--- config.mk ---
export PLATFORM = asap7
export DESIGN_NAME = branch_resolve_bht
export DESIGN_NICKNAME = d
export VERILOG_FILES = /design/src/rtl/branch_resolve_bht_pkg.sv /design/src/rtl/branch_resolve_bht_bimodal.sv /design/src/rtl/branch_resolve_bht.sv
export SDC_FILE = /design/constraint.sdc
export NUM_CORES = 1
export LEC_CHECK = 0
export ABC_AREA = 1
export BUFFER_PORTS_ARGS = -buffer_cell BUFx2_ASAP7_75t_R
export CELL_PAD_IN_SITES_DETAIL_PLACEMENT = 1
export CELL_PAD_IN_SITES_GLOBAL_PLACEMENT = 1
export CORE_MARGIN = 1
export CORE_UTILIZATION = 46
export CORNER = TC
export CTS_CLUSTER_DIAMETER = 5
export DETAILED_ROUTE_END_ITERATION = 7
export PLACE_DENSITY = 0.95
export SYNTH_ARGS = -nofsm -noshare
export SYNTH_HDL_FRONTEND = slang
export SYNTH_HIERARCHICAL = 1
export SYNTH_MINIMUM_KEEP_SIZE = 0
export SYNTH_SLANG_ARGS = --single-unit
--- constraint.sdc ---
# times in ps, capacitances in fF
create_clock -name clk -period 1350 [get_ports clk]
set_input_delay 135 -clock clk [delete_from_list [all_inputs] [get_ports clk]]
set_output_delay 135 -clock clk [all_outputs]
set_load 1 [all_outputs]
--- src/rtl/branch_resolve_bht_pkg.sv ---
// Shared types and helpers for the branch resolution unit and its bimodal predictor.
package branch_resolve_bht_pkg;

    typedef enum logic [1:0] {
        SNT = 2'd0,
        WNT = 2'd1,
        WT  = 2'd2,
        ST  = 2'd3
    } bht_state_t;

    function automatic bht_state_t sat_inc(input bht_state_t s);
        return (s == ST) ? ST : bht_state_t'(s + 2'd1);
    endfunction

    function automatic bht_state_t sat_dec(input bht_state_t s);
        return (s == SNT) ? SNT : bht_state_t'(s - 2'd1);
    endfunction

endpackage

--- src/rtl/branch_resolve_bht_bimodal.sv ---
// Bimodal table of 2-bit saturating counters: combinational read, synchronous training.
module bht_bimodal
    import branch_resolve_bht_pkg::*;
#(
    parameter int ENTRIES = 16,
    localparam int IDX_W  = $clog2(ENTRIES)
) (
    input  logic             clk,
    input  logic             reset,
    input  logic [IDX_W-1:0] rd_idx,
    output logic             rd_taken,
    input  logic             train,
    input  logic [IDX_W-1:0] train_idx,
    input  logic             train_taken
);

    bht_state_t tbl [ENTRIES];

    assign rd_taken = tbl[rd_idx] inside {WT, ST};

    always_ff @(posedge clk or negedge reset) begin
        if (!reset) begin
            for (int unsigned i = 0; i < ENTRIES; i++) begin
                tbl[i] <= WNT;
            end
        end else if (train) begin
            tbl[train_idx] <= train_taken ? sat_inc(tbl[train_idx])
                                          : sat_dec(tbl[train_idx]);
        end
    end

endmodule

--- src/rtl/branch_resolve_bht.sv ---
// Branch resolution: evaluates CTR/CR conditions, registers write-back and redirect, trains the BHT.
module branch_resolve_bht
    import branch_resolve_bht_pkg::*;
#(
    parameter int CTR_W       = 32,
    parameter int CR_W        = 32,
    parameter int PC_W        = 32,
    parameter int BHT_ENTRIES = 16,
    parameter int MISS_CNT_W  = 16
) (
    input  logic                    clk,
    input  logic                    reset,
    input  logic                    en,
    input  logic                    flush,
    input  logic                    jump,
    input  logic                    dec_ctr,
    input  logic                    mask_ctr,
    input  logic                    ctr_eq,
    input  logic                    mask_cond,
    input  logic                    cond,
    input  logic [$clog2(CR_W)-1:0] crbi,
    input  logic                    save_link,
    input  logic [PC_W-1:0]         pc,
    input  logic [PC_W-1:0]         target,
    input  logic                    pred_taken,
    input  logic [CTR_W-1:0]        ctr_in,
    input  logic [CR_W-1:0]         cr_in,
    input  logic [PC_W-1:0]         lookup_pc,
    output logic                    lookup_taken,
    output logic                    jump_o,
    output logic                    mispredict,
    output logic [PC_W-1:0]         redirect_pc,
    output logic [CTR_W-1:0]        ctr_o,
    output logic                    ctr_we,
    output logic [PC_W-1:0]         lnk_o,
    output logic                    lnk_we,
    output logic [MISS_CNT_W-1:0]   miss_cnt
);

    localparam int IDX_W = $clog2(BHT_ENTRIES);

    logic             accept;
    logic [CTR_W-1:0] ctr;
    logic             ctr_ok;
    logic             cond_ok;
    logic             taken;
    logic             miss;
    logic [PC_W-1:0]  pc_inc;
    logic             unused_pc_bits;

    assign accept  = en & ~flush;
    assign ctr     = dec_ctr ? ctr_in - CTR_W'(1) : ctr_in;
    assign ctr_ok  = mask_ctr | ((ctr != '0) ^ ctr_eq);
    // CR_W is a power of two, so CR_W-1-crbi is just the bitwise complement
    assign cond_ok = mask_cond | (cr_in[~crbi] == cond);
    assign taken   = jump | (ctr_ok & cond_ok);
    assign miss    = taken ^ pred_taken;
    assign pc_inc  = pc + PC_W'(4);

    assign unused_pc_bits = ^lookup_pc;

    always_ff @(posedge clk or negedge reset) begin
        if (!reset) begin
            jump_o      <= 1'b0;
            mispredict  <= 1'b0;
            ctr_we      <= 1'b0;
            lnk_we      <= 1'b0;
            redirect_pc <= '0;
            ctr_o       <= '0;
            lnk_o       <= '0;
            miss_cnt    <= '0;
        end else begin
            jump_o     <= accept & taken;
            mispredict <= accept & miss;
            ctr_we     <= accept & dec_ctr;
            lnk_we     <= accept & save_link;
            if (accept) begin
                redirect_pc <= taken ? target : pc_inc;
                ctr_o       <= ctr;
                lnk_o       <= pc_inc;
            end
            if (accept && miss && miss_cnt != '1) begin
                miss_cnt <= miss_cnt + MISS_CNT_W'(1);
            end
        end
    end

    bht_bimodal #(
        .ENTRIES(BHT_ENTRIES)
    ) u_bht (
        .clk        (clk),
        .reset      (reset),
        .rd_idx     (lookup_pc[IDX_W+1:2]),
        .rd_taken   (lookup_taken),
        .train      (accept),
        .train_idx  (pc[IDX_W+1:2]),
        .train_taken(taken)
    );

endmodule
==> flow_summary.yaml, run 1 <==
drt:
  vias_per_cell: 6.79
  first_pass_iters: 4
  wire_per_inst_um: 2.26
  wl_m4_um: 361
  wl_m3_um: 2030
  drt-m2-wl_um: 1350
  drtAntennaViolNets: 0
  drc: 0
  vias: 11800
  drt_iter0_drc: 188
  routed_wl_um: 3950
timing:
  setup_viol_count_final: 0
  finalMaxSlewViolations: 0
  rsz0062_at_grt: "no"
  tns_ps: 0
  slew_headroom_pct: 17.1
  hold_viol: 0
  tightest_slew_ps: 265
  max_freq_mhz: 1620
  period_needed_ps: 618
  clock_skew_ps: 5.80
  finalCritPeriodShare_pct: 45.8
cts:
  cts-root-buf: "BUFx4"
  worstSkewPairLatency_ps: 85
  clk_path_buf_depth: 2
  cts_buffers: 17
  cts_sinks: 148
  h-tree-depth: 4
  hold_buffers: 0
  cts_tree: "done"
  cts_setup_buffers: 0
  clkTransAtPathRegs_ps: 17
  cts_resized: 0
cells_and_area:
  nNetsFinal: 1775
  layout_commonest_cell: "BUFx2"
  utilization_pct: 56.6
  drive_gt1_share_pct: 29.7
  fin_area_um2: 188
  diodes: 0
  layout_common_cells: "BUFx2 (264), INVx1 (209), NOR2x1 (199)"
  final_cells: 1745
  area_growth_pct: 20.4
placed_design:
  dp_hpwl_um: 3130
  place_inst: 1712
  gp_congestion: 0.572
  place_area_um2: 182
  port_buffers: 265
setup_path:
  cp.required_ps: 1406
  worstPathMaxFanout: 32
  critPathLaunchType: "input pin"
  startpoint: "ctr_in[1]"
  r2r_start: "miss_cnt[0]"
  path_delay_family: "simple AND/OR/NAND/NOR gates"
  crit_buf_inv: 1
  crit_path_cell_trace: "BUFx2, NOR2x2, NAND2x2, NOR2x2, NAND3x1, XOR2x2, NAND2x1, NOR2x1, NAND2x1, NOR3x2, NAND2x2, AOI21x1, AOI21x1, NOR2x2, NOR2x2, AOI22x1, OAI21x1"
  r2r_setup_slack_ps: 745
  cp_slowest_cell: "NOR2x2"
  worstPathArrival_ps: 674
  crit_type: "input pin to flop"
  crit_top_cell: "NOR2x2"
  slowest_delay_ps: 105
  critPathCaptureType: "flop"
synth:
  syn_inst: 1205
  ys.flop_type: "DFFASRHQNx1"
  synth_cell_type_count: 37
  ys_async_sr_fraction_pct: 100
  yosys_register_bits: 148
  avgSynthCellArea_um2: 0.130
  synth_largest_area_cell: "DFFASRHQNx1"
  yosysWarnings: 33
  synthTopCellsByArea: "DFFASRHQNx1 (36%), NOR2x1 (11%), INVx1 (5.9%)"
  synthesis.area_um2: 156
  synth_seq_area_share_pct: 36.0
  synth_top_area_share_pct: 36.0
pwr:
  power_uw: 410
  p_leak_nw: 123
  irDropWorstVdd_mv: 0.842
  powerDensity_mw_per_mm2: 2180
run_status:
  status: "complete, no violations"
min_path:
  min_from: "redirect_pc[0]"
  hold_class: "flop to flop"
run:
  drv_cap: 0
die:
  initial_core_util_pct: 47.0
  core-area_um2: 332
  die_h_um: 20.4
  dieWidth_um: 20.4
  pin_count: 294
  core.rowCount: 67
  fp.dieArea_um2: 417
grt:
  grt_pass1_vias: 11700
  grt_pass1_wl_um: 6120
  grt_max_degree: 91
  grt_overflow_total: 0
  grt_usage_pct: 11.6
[worst paths after layout]
check | cells past startpoint | to
max in group asynchronous | 2 | u_bht/tbl[8]
setup / recovery | 17 | redirect_pc[20]
hold / removal | 1 | redirect_pc[0]
setup reg to reg | 14 | miss_cnt[7]
min in group asynchronous | 1 | u_bht/tbl[5]
hold reg to reg | 1 | redirect_pc[0]
[final cells by class]
cell class | count | area (µm²)
Fill cell | 2488 | 144
Timing Repair Buffer | 270 | 20.0
Clock buffer | 21 | 4.10
Clock inverter | 11 | 1.53
Sequential cell | 148 | 56.1
Tie cell | 148 | 6.47
Tap cell | 134 | 3.91
Multi-Input combinational cell | 792 | 85.8
Inverter | 221 | 9.94
[through the flow]
step                      worst slack [ps]  hold slack [ps]
after floorplan                        718             54.8
after global placement                 662             56.6
after detailed placement               650             57.0
after CTS                              733             56.5
after global routing                   710             57.7
final                                  732             56.7
[flip-flops by register name, summed over array words and instances, names as in the netlist]
register     cells
lnk_we           1
u_bht/tbl       32
ctr_o           32
lnk_o           32
jump_o           1
mispredict       1
ctr_we           1
redirect_pc     32
miss_cnt        16
[synth_stat cells, drive strengths merged, types with 24 or more instances]
master	number
XOR2	29
DFFASRHQN	148
BUF	42
INV	221
NOR2	223
AOI21	69
NAND3	24
OAI21	63
AOI22	29
AND3	44
AO21	94
OA21	32
NAND2	89
AND2	32
[report_power, final]
group / internal, mW / total, mW / switching (mW)
clock: 0.0670 / 0.126 / 0.0586
sequential: 0.133 / 0.149 / 0.0156
combinational: 0.0570 / 0.136 / 0.0785
total: 0.257 / 0.410 / 0.153
[kinds of logic (layout without fill, tap and decap cells)]
kind of cell | Yosys count | in the layout | share of synthesized area, %
flops | 148 | 148 | 36.0
simple gates | 438 | 438 | 28.4
xor+xnor | 46 | 46 | 4.74
other cells | 2 | 148 | 0.0561
buf+inv | 263 | 523 | 9.02
compound gates | 308 | 308 | 21.9
[metal layers]
layer	vias to the layer above	track usage, %	share of wire, %
M1	4455	-	-
M2	6528	24.2	34
M3	679	25.1	51
M4	181	3.31	9.1
M5	0	3.75	5.3
M6	0	0	0
M7	-	0	0
No activity file was read; power rests on OpenSTA's default activity.
==> run 2: changes to the inputs <==
--- a/config.mk
+++ b/config.mk
@@ -10,11 +10,11 @@
 export CELL_PAD_IN_SITES_DETAIL_PLACEMENT = 1
 export CELL_PAD_IN_SITES_GLOBAL_PLACEMENT = 1
 export CORE_MARGIN = 1
-export CORE_UTILIZATION = 46
+export CORE_UTILIZATION = 43
 export CORNER = TC
 export CTS_CLUSTER_DIAMETER = 5
 export DETAILED_ROUTE_END_ITERATION = 7
-export PLACE_DENSITY = 0.95
+export PLACE_DENSITY = 0.92
 export SYNTH_ARGS = -nofsm -noshare
 export SYNTH_HDL_FRONTEND = slang
 export SYNTH_HIERARCHICAL = 1
==> constraint.sdc (replaced) <==
# times in ps, capacitances in fF
create_clock -name clk -period 580 [get_ports clk]
set_input_delay 58 -clock clk [delete_from_list [all_inputs] [get_ports clk]]
set_output_delay 58 -clock clk [all_outputs]
set_load 1 [all_outputs]
==> run 2 against run 1 <==
  * Register-to-register slack worse by 650 ps
  * Critical endpoint is now u_bht/tbl[0]
  * Clock power up 120%
  * Critical path type unchanged
  * Sequential share of layout area down 0.61 points
  * Clock skew up 0.19 ps
  * Global-route usage down 0.31 points
  * Die area up 6.3%
  * Cell area up 2.1%
  * Highest routed layer unchanged
  * Total power up 130%
==> flow_summary.yaml, run 2 (same netlist as run 1, synthesis figures left out) <==
cts:
  clkTransAtPathRegs_ps: 16
  cts_resized: 0
  clk_path_buf_depth: 2
  cts_sinks: 148
  cts_tree: "done"
  cts-root-buf: "BUFx4"
  h-tree-depth: 4
  cts_buffers: 17
  worstSkewPairLatency_ps: 87
grt:
  grt_pass1_vias: 12100
  grt_pass1_wl_um: 6290
  grt_overflow_total: 0
  grt_max_degree: 76
  grt_usage_pct: 11.3
setup_path:
  critPathLaunchType: "input pin"
  cp.required_ps: 641
  crit_path_cell_trace: "BUFx2, NOR2x2, NAND2x2, NOR2x2, NAND2x2, NOR2x2, AOI21x1, NOR2x1, NAND2x1, NOR2x1, NAND2x2, NOR2x2, NAND2x2, AOI21x1, AOI21x1, NOR2x2, INVx1, INVx1, NAND3x1, AOI21x1, BUFx6f, AOI21x1"
  crit_buf_inv: 4
  path_delay_family: "simple AND/OR/NAND/NOR gates"
  r2r_setup_slack_ps: 95
  crit_type: "input pin to flop"
  worstPathArrival_ps: 546
  reg2reg_depth: 14
  critical_path_cell_count: 22
  slowest_delay_ps: 34
  critPathCaptureType: "flop"
  worstPathMaxFanout: 12
  cp_slowest_cell: "BUFx6f"
cells_and_area:
  layout_common_cells: "BUFx2 (302), INVx1 (209), NOR2x1 (199)"
  diodes: 0
  area_growth_pct: 22.9
  drive_gt1_share_pct: 31.9
  layout_commonest_cell: "BUFx2"
  utilization_pct: 53.4
  nNetsFinal: 1826
  final_cells: 1802
  nFillCells: 2620
drt:
  drc: 0
  vias_per_cell: 6.77
  wire_per_inst_um: 2.28
  routed_wl_um: 4100
  drtAntennaViolNets: 0
  drt_iter0_drc: 189
  vias: 12200
  first_pass_iters: 4
timing:
  period_needed_ps: 485
  slew_headroom_pct: 25.4
  tightest_slew_ps: 239
  hold_viol: 0
  tns_ps: 0
  hold_ws_ps: 3.28
  max_freq_mhz: 2060
  finalMaxSlewViolations: 0
  rsz0062_at_grt: "no"
  clock_skew_ps: 5.99
  setup_viol_count_final: 0
  finalCritPeriodShare_pct: 83.6
die:
  fp.dieArea_um2: 443
  die_h_um: 21.1
  core-area_um2: 359
  core.rowCount: 70
  initial_core_util_pct: 43.4
  dieWidth_um: 21.1
  pin_count: 294
pwr:
  seqPwrFrac_pct: 36.3
  clock_power_share_pct: 29.6
  p_int_uw: 598
  p_switching_uw: 357
  swShare_pct: 37.3
  p_comb_share_pct: 34.1
  powerDensity_mw_per_mm2: 4980
  p_leak_nw: 127
  power_uw: 955
  irDropWorstVdd_mv: 2.10
placed_design:
  port_buffers: 265
  place_inst: 1732
  dp_hpwl_um: 3170
  gp_congestion: 0.591
run_status:
  status: "complete, no violations"
min_path:
  hold_class: "input pin to async pin"
run:
  drv_cap: 0
-- run 2: cell count changes in the layout (fill, tap and decap cells not counted) --
cell	change
CKINVDCx6p67	-1
BUFx3	+9
INVx4	+1
BUFx10	-2
BUFx2	+38
INVx6	-1
INVx3	+1
BUFx6f	+5
INVx8	+1
-- run 2: final timing paths --
kind	startpoint	endpoint
hold / removal	reset	mispredict
hold reg to reg	redirect_pc[1]	redirect_pc[1]
setup reg to reg	miss_cnt[0]	miss_cnt[7]
max in group asynchronous	reset	u_bht/tbl[16]
min in group clk	target[25]	redirect_pc[25]
setup / recovery	ctr_in[1]	u_bht/tbl[0]
-- run 2: layer usage --
layer  up-vias  track usage, %  routed length, µm
M6           0               0                  0
M5           0            3.46                201
M4         207            4.35                429
M7           -               0                  0
M3         743            24.1               2110
M1        4557               -                  -
M2        6685            23.1               1360
-- run 2: through the flow --
stage                     setup slack [ps]  cell area, µm²
after floorplan                       25.1             162
final                                 94.9             192
after CTS                             94.8             191
after global placement                23.5             184
after global routing                  71.9             192
after detailed placement              9.95             184
-- run 2: layout make-up --
cell class / instances / area (µm²) / area share [%]
multi-input combinational: 792 / 85.8 / 44.7
sequential: 148 / 56.1 / 29.3
timing repair buffer: 321 / 24.1 / 12.6
inverter: 221 / 9.94 / 5.19
tie: 148 / 6.47 / 3.38
tap: 140 / 4.08 / 2.13
clock buffer: 20 / 3.89 / 2.03
clock inverter: 12 / 1.37 / 0.715
-- run 2: what timing repair did --
item,4_1_cts,5_1_grt
setup buffers,0,0
hold buffers,34,4
hold endpoints to repair,45,5
setup endpoints to repair,0,0
-- run 2: power by group through the flow --
stage	clock network, mW	registers (mW)	logic, mW
after global routing	0.296	0.349	0.343
after floorplan	0	0.346	0.228
after global placement	0	0.351	0.314
final	0.283	0.347	0.325
after detailed placement	0	0.352	0.319
after CTS	0.286	0.347	0.325
==> run 3: changes to the inputs <==
--- a/config.mk
+++ b/config.mk
@@ -5,16 +5,16 @@
 export SDC_FILE = /design/constraint.sdc
 export NUM_CORES = 1
 export LEC_CHECK = 0
-export ABC_AREA = 1
+export ABC_AREA = 0
 export BUFFER_PORTS_ARGS = -buffer_cell BUFx2_ASAP7_75t_R
 export CELL_PAD_IN_SITES_DETAIL_PLACEMENT = 1
 export CELL_PAD_IN_SITES_GLOBAL_PLACEMENT = 1
 export CORE_MARGIN = 1
-export CORE_UTILIZATION = 43
+export CORE_UTILIZATION = 42
 export CORNER = TC
 export CTS_CLUSTER_DIAMETER = 5
 export DETAILED_ROUTE_END_ITERATION = 7
-export PLACE_DENSITY = 0.92
+export PLACE_DENSITY = 0.91
 export SYNTH_ARGS = -nofsm -noshare
 export SYNTH_HDL_FRONTEND = slang
 export SYNTH_HIERARCHICAL = 1
==> constraint.sdc (replaced) <==
# times in ps, capacitances in fF
create_clock -name clk -period 470 [get_ports clk]
set_input_delay 47 -clock clk [delete_from_list [all_inputs] [get_ports clk]]
set_output_delay 47 -clock clk [all_outputs]
set_load 1 [all_outputs]
==> run 3 against run 2 <==
  * The run now ends with setup timing unresolved
  * Cell area fell by 4.1%
  * Synthesized cell count shrank 11%
  * Clock-buffer cell count stayed put
  * First-iteration DRC count grew 24%
  * Synthesized area fell by 9.5%
  * Setup slack got worse by 110 ps
  * Flip-flop and latch count is the same
  * Critical endpoint is now u_bht/tbl[5]
==> flow_summary.yaml, run 3 <==
run_status:
  status: "complete, but fails checks"
  violations: "setup timing"
synth:
  synth_seq_area_share_pct: 39.7
  yosysWarnings: 33
  synth_top_area_share_pct: 39.7
  synth_cell_type_count: 38
  synthesis.area_um2: 141
  syn_inst: 1070
  avgSynthCellArea_um2: 0.132
  yosys_register_bits: 148
  ys_async_sr_fraction_pct: 100
  synth_common_cells: "INVx1 (182), DFFASRHQNx1 (148), NAND2x1 (139), OA21x2 (73), OA211x2 (68)"
  synth_largest_area_cell: "DFFASRHQNx1"
  ys.flop_type: "DFFASRHQNx1"
  synthTopCellsByArea: "DFFASRHQNx1 (40%), NAND2x1 (8.6%), INVx1 (5.6%)"
  synth.most_common_cell: "INVx1"
cells_and_area:
  diodes: 0
  nNetsFinal: 1735
  nFillCells: 2472
  fin_area_um2: 184
  layout_common_cells: "BUFx2 (269), INVx1 (180), DFFASRHQNx1 (148), TIEHIx1 (148), NAND2x1 (119)"
  layout_commonest_cell: "BUFx2"
  area_growth_pct: 30.2
  drive_gt1_share_pct: 46.0
  final_cells: 1705
timing:
  period_needed_ps: 487
  rsz0062_at_grt: "yes"
  tightest_slew_ps: 275
  clock_skew_ps: 6.33
  fin_ws_ps: -16.9
  max_freq_mhz: 2050
  finalCritPeriodShare_pct: 104
  hold_ws_ps: 0.983
  finalMaxSlewViolations: 0
  slew_headroom_pct: 14.2
  hold_viol: 0
  setup_viol_count_final: 41
cts:
  cts_sinks: 148
  clkTransAtPathRegs_ps: 19
  h-tree-depth: 4
  clk_path_buf_depth: 2
  worstSkewPairLatency_ps: 86
  cts_tree: "done"
  cts-root-buf: "BUFx4"
  cts_buffers: 17
pwr:
  powerDensity_mw_per_mm2: 6770
  irDropWorstVdd_mv: 2.60
  p_leak_nw: 137
setup_path:
  reg2reg_depth: 9
  critPathCaptureType: "flop"
  worstPathMaxFanout: 16
  critPathLaunchType: "input pin"
  r2r_setup_slack_ps: 51
  cp.required_ps: 531
  crit_type: "input pin to flop"
  r2r_start: "miss_cnt[3]"
  r2r_end: "miss_cnt[7]"
  worstPathArrival_ps: 547
placed_design:
  place_area_um2: 176
  gp_congestion: 0.583
  place_inst: 1656
  dp_hpwl_um: 3050
  port_buffers: 265
  place_ws_ps: -113
drt:
  drtAntennaViolNets: 0
  vias_per_cell: 6.96
  vias: 11900
  first_pass_iters: 4
  drt_iter0_drc: 234
  drc: 0
  wire_per_inst_um: 2.32
  routed_wl_um: 3950
grt:
  grt_pass1_wl_um: 6050
  grt_overflow_total: 0
  grt_usage_pct: 11.4
  grt_pass1_vias: 11600
  grt_max_degree: 73
die:
  initial_core_util_pct: 42.7
  pin_count: 294
  core.rowCount: 67
  die_h_um: 20.3
  dieWidth_um: 20.3
  fp.dieArea_um2: 414
  core-area_um2: 331
run:
  drv_cap: 0
min_path:
  hold_class: "input pin to async pin"
==> run 3: kinds of logic (layout without fill, tap and decap cells) <==
family          Yosys count  in the layout  share of synthesized area, %
buf+inv                 240            594                          9.40
flops                   148            148                          39.7
xor+xnor                 73             73                          8.36
compound gates          251            252                          19.2
other cells               2            148                        0.0619
simple gates            356            356                          23.2
==> run 3: area by class of cell <==
type | instances | area [µm²] | area share [%]
Sequential cell | 148 | 56.1 | 30.5
Clock buffer | 20 | 3.82 | 2.08
Multi-Input combinational cell | 681 | 73.5 | 40.0
Clock inverter | 12 | 1.40 | 0.761
Inverter | 182 | 8.03 | 4.37
Tap cell | 134 | 3.91 | 2.12
Timing Repair Buffer | 380 | 30.6 | 16.7
Tie cell | 148 | 6.47 | 3.52
==> run 3: timing repair <==
| item | 4_1_cts | 5_1_grt |
|---|---|---|
| pin swaps | 18 | 5 |
| gates resized for setup | 19 | 4 |
| gates cloned | 1 | 0 |
| hold buffers | 6 | 4 |
| setup endpoints to repair | 72 | 61 |
| setup buffers | 4 | 2 |
| hold endpoints to repair | 22 | 7 |
==> run 3: metrics by stage <==
stage | total power [mW] | setup TNS, ps | utilization [%]
floorplan | 0.749 | -4781 | -
global placement | 0.885 | -7157 | 53.3
detailed placement | 0.896 | -7920 | 53.3
CTS | 1.24 | -217 | 55.3
global route | 1.28 | -557 | 55.5
finish | 1.24 | -450 | 55.5
==> run 3: how the worst max path moves through the flow <==
stage	endpoint	startpoint	cells past startpoint	slack (ps)
after floorplan	u_bht/tbl[21]	ctr_in[4]	18	-113
after global placement	u_bht/tbl[2]	ctr_in[7]	14	-104
after detailed placement	u_bht/tbl[2]	ctr_in[7]	14	-113
after CTS	u_bht/tbl[14]	ctr_in[13]	16	-8
after global routing	u_bht/tbl[5]	ctr_in[13]	16	-18
final	u_bht/tbl[5]	ctr_in[13]	16	-17
==> run 3: routing by layer <==
layer / track usage (%) / routed length [µm] / vias to the layer above
M6: 0 / 1 / 0
M5: 2.84 / 136 / 4
M3: 24.1 / 2010 / 758
M1: - / - / 4394
M2: 24.4 / 1320 / 6583
M4: 4.13 / 485 / 136
M7: 0 / 0 / -
==> run 3: where the power goes <==
group | switching [mW] | leakage (nW) | internal, mW
Clock | 0.165 | 7.10 | 0.181
Combinational | 0.205 | 103 | 0.220
Sequential | 0.0483 | 26.8 | 0.425
Total | 0.418 | 137 | 0.826
==> run 3: worst max-delay path, cell delays in order <==
cell     delay (ps)
BUFx12f          13
OR4x1            41
OR5x1            52
OR5x1            45
OR5x1            47
BUFx3            23
XNOR2x2          27
OR4x1            42
OA31x2           26
AO211x2          34
INVx4            14
AND3x1           25
AO32x1           32
OR3x1            23
BUFx6f           22
AO22x2           26
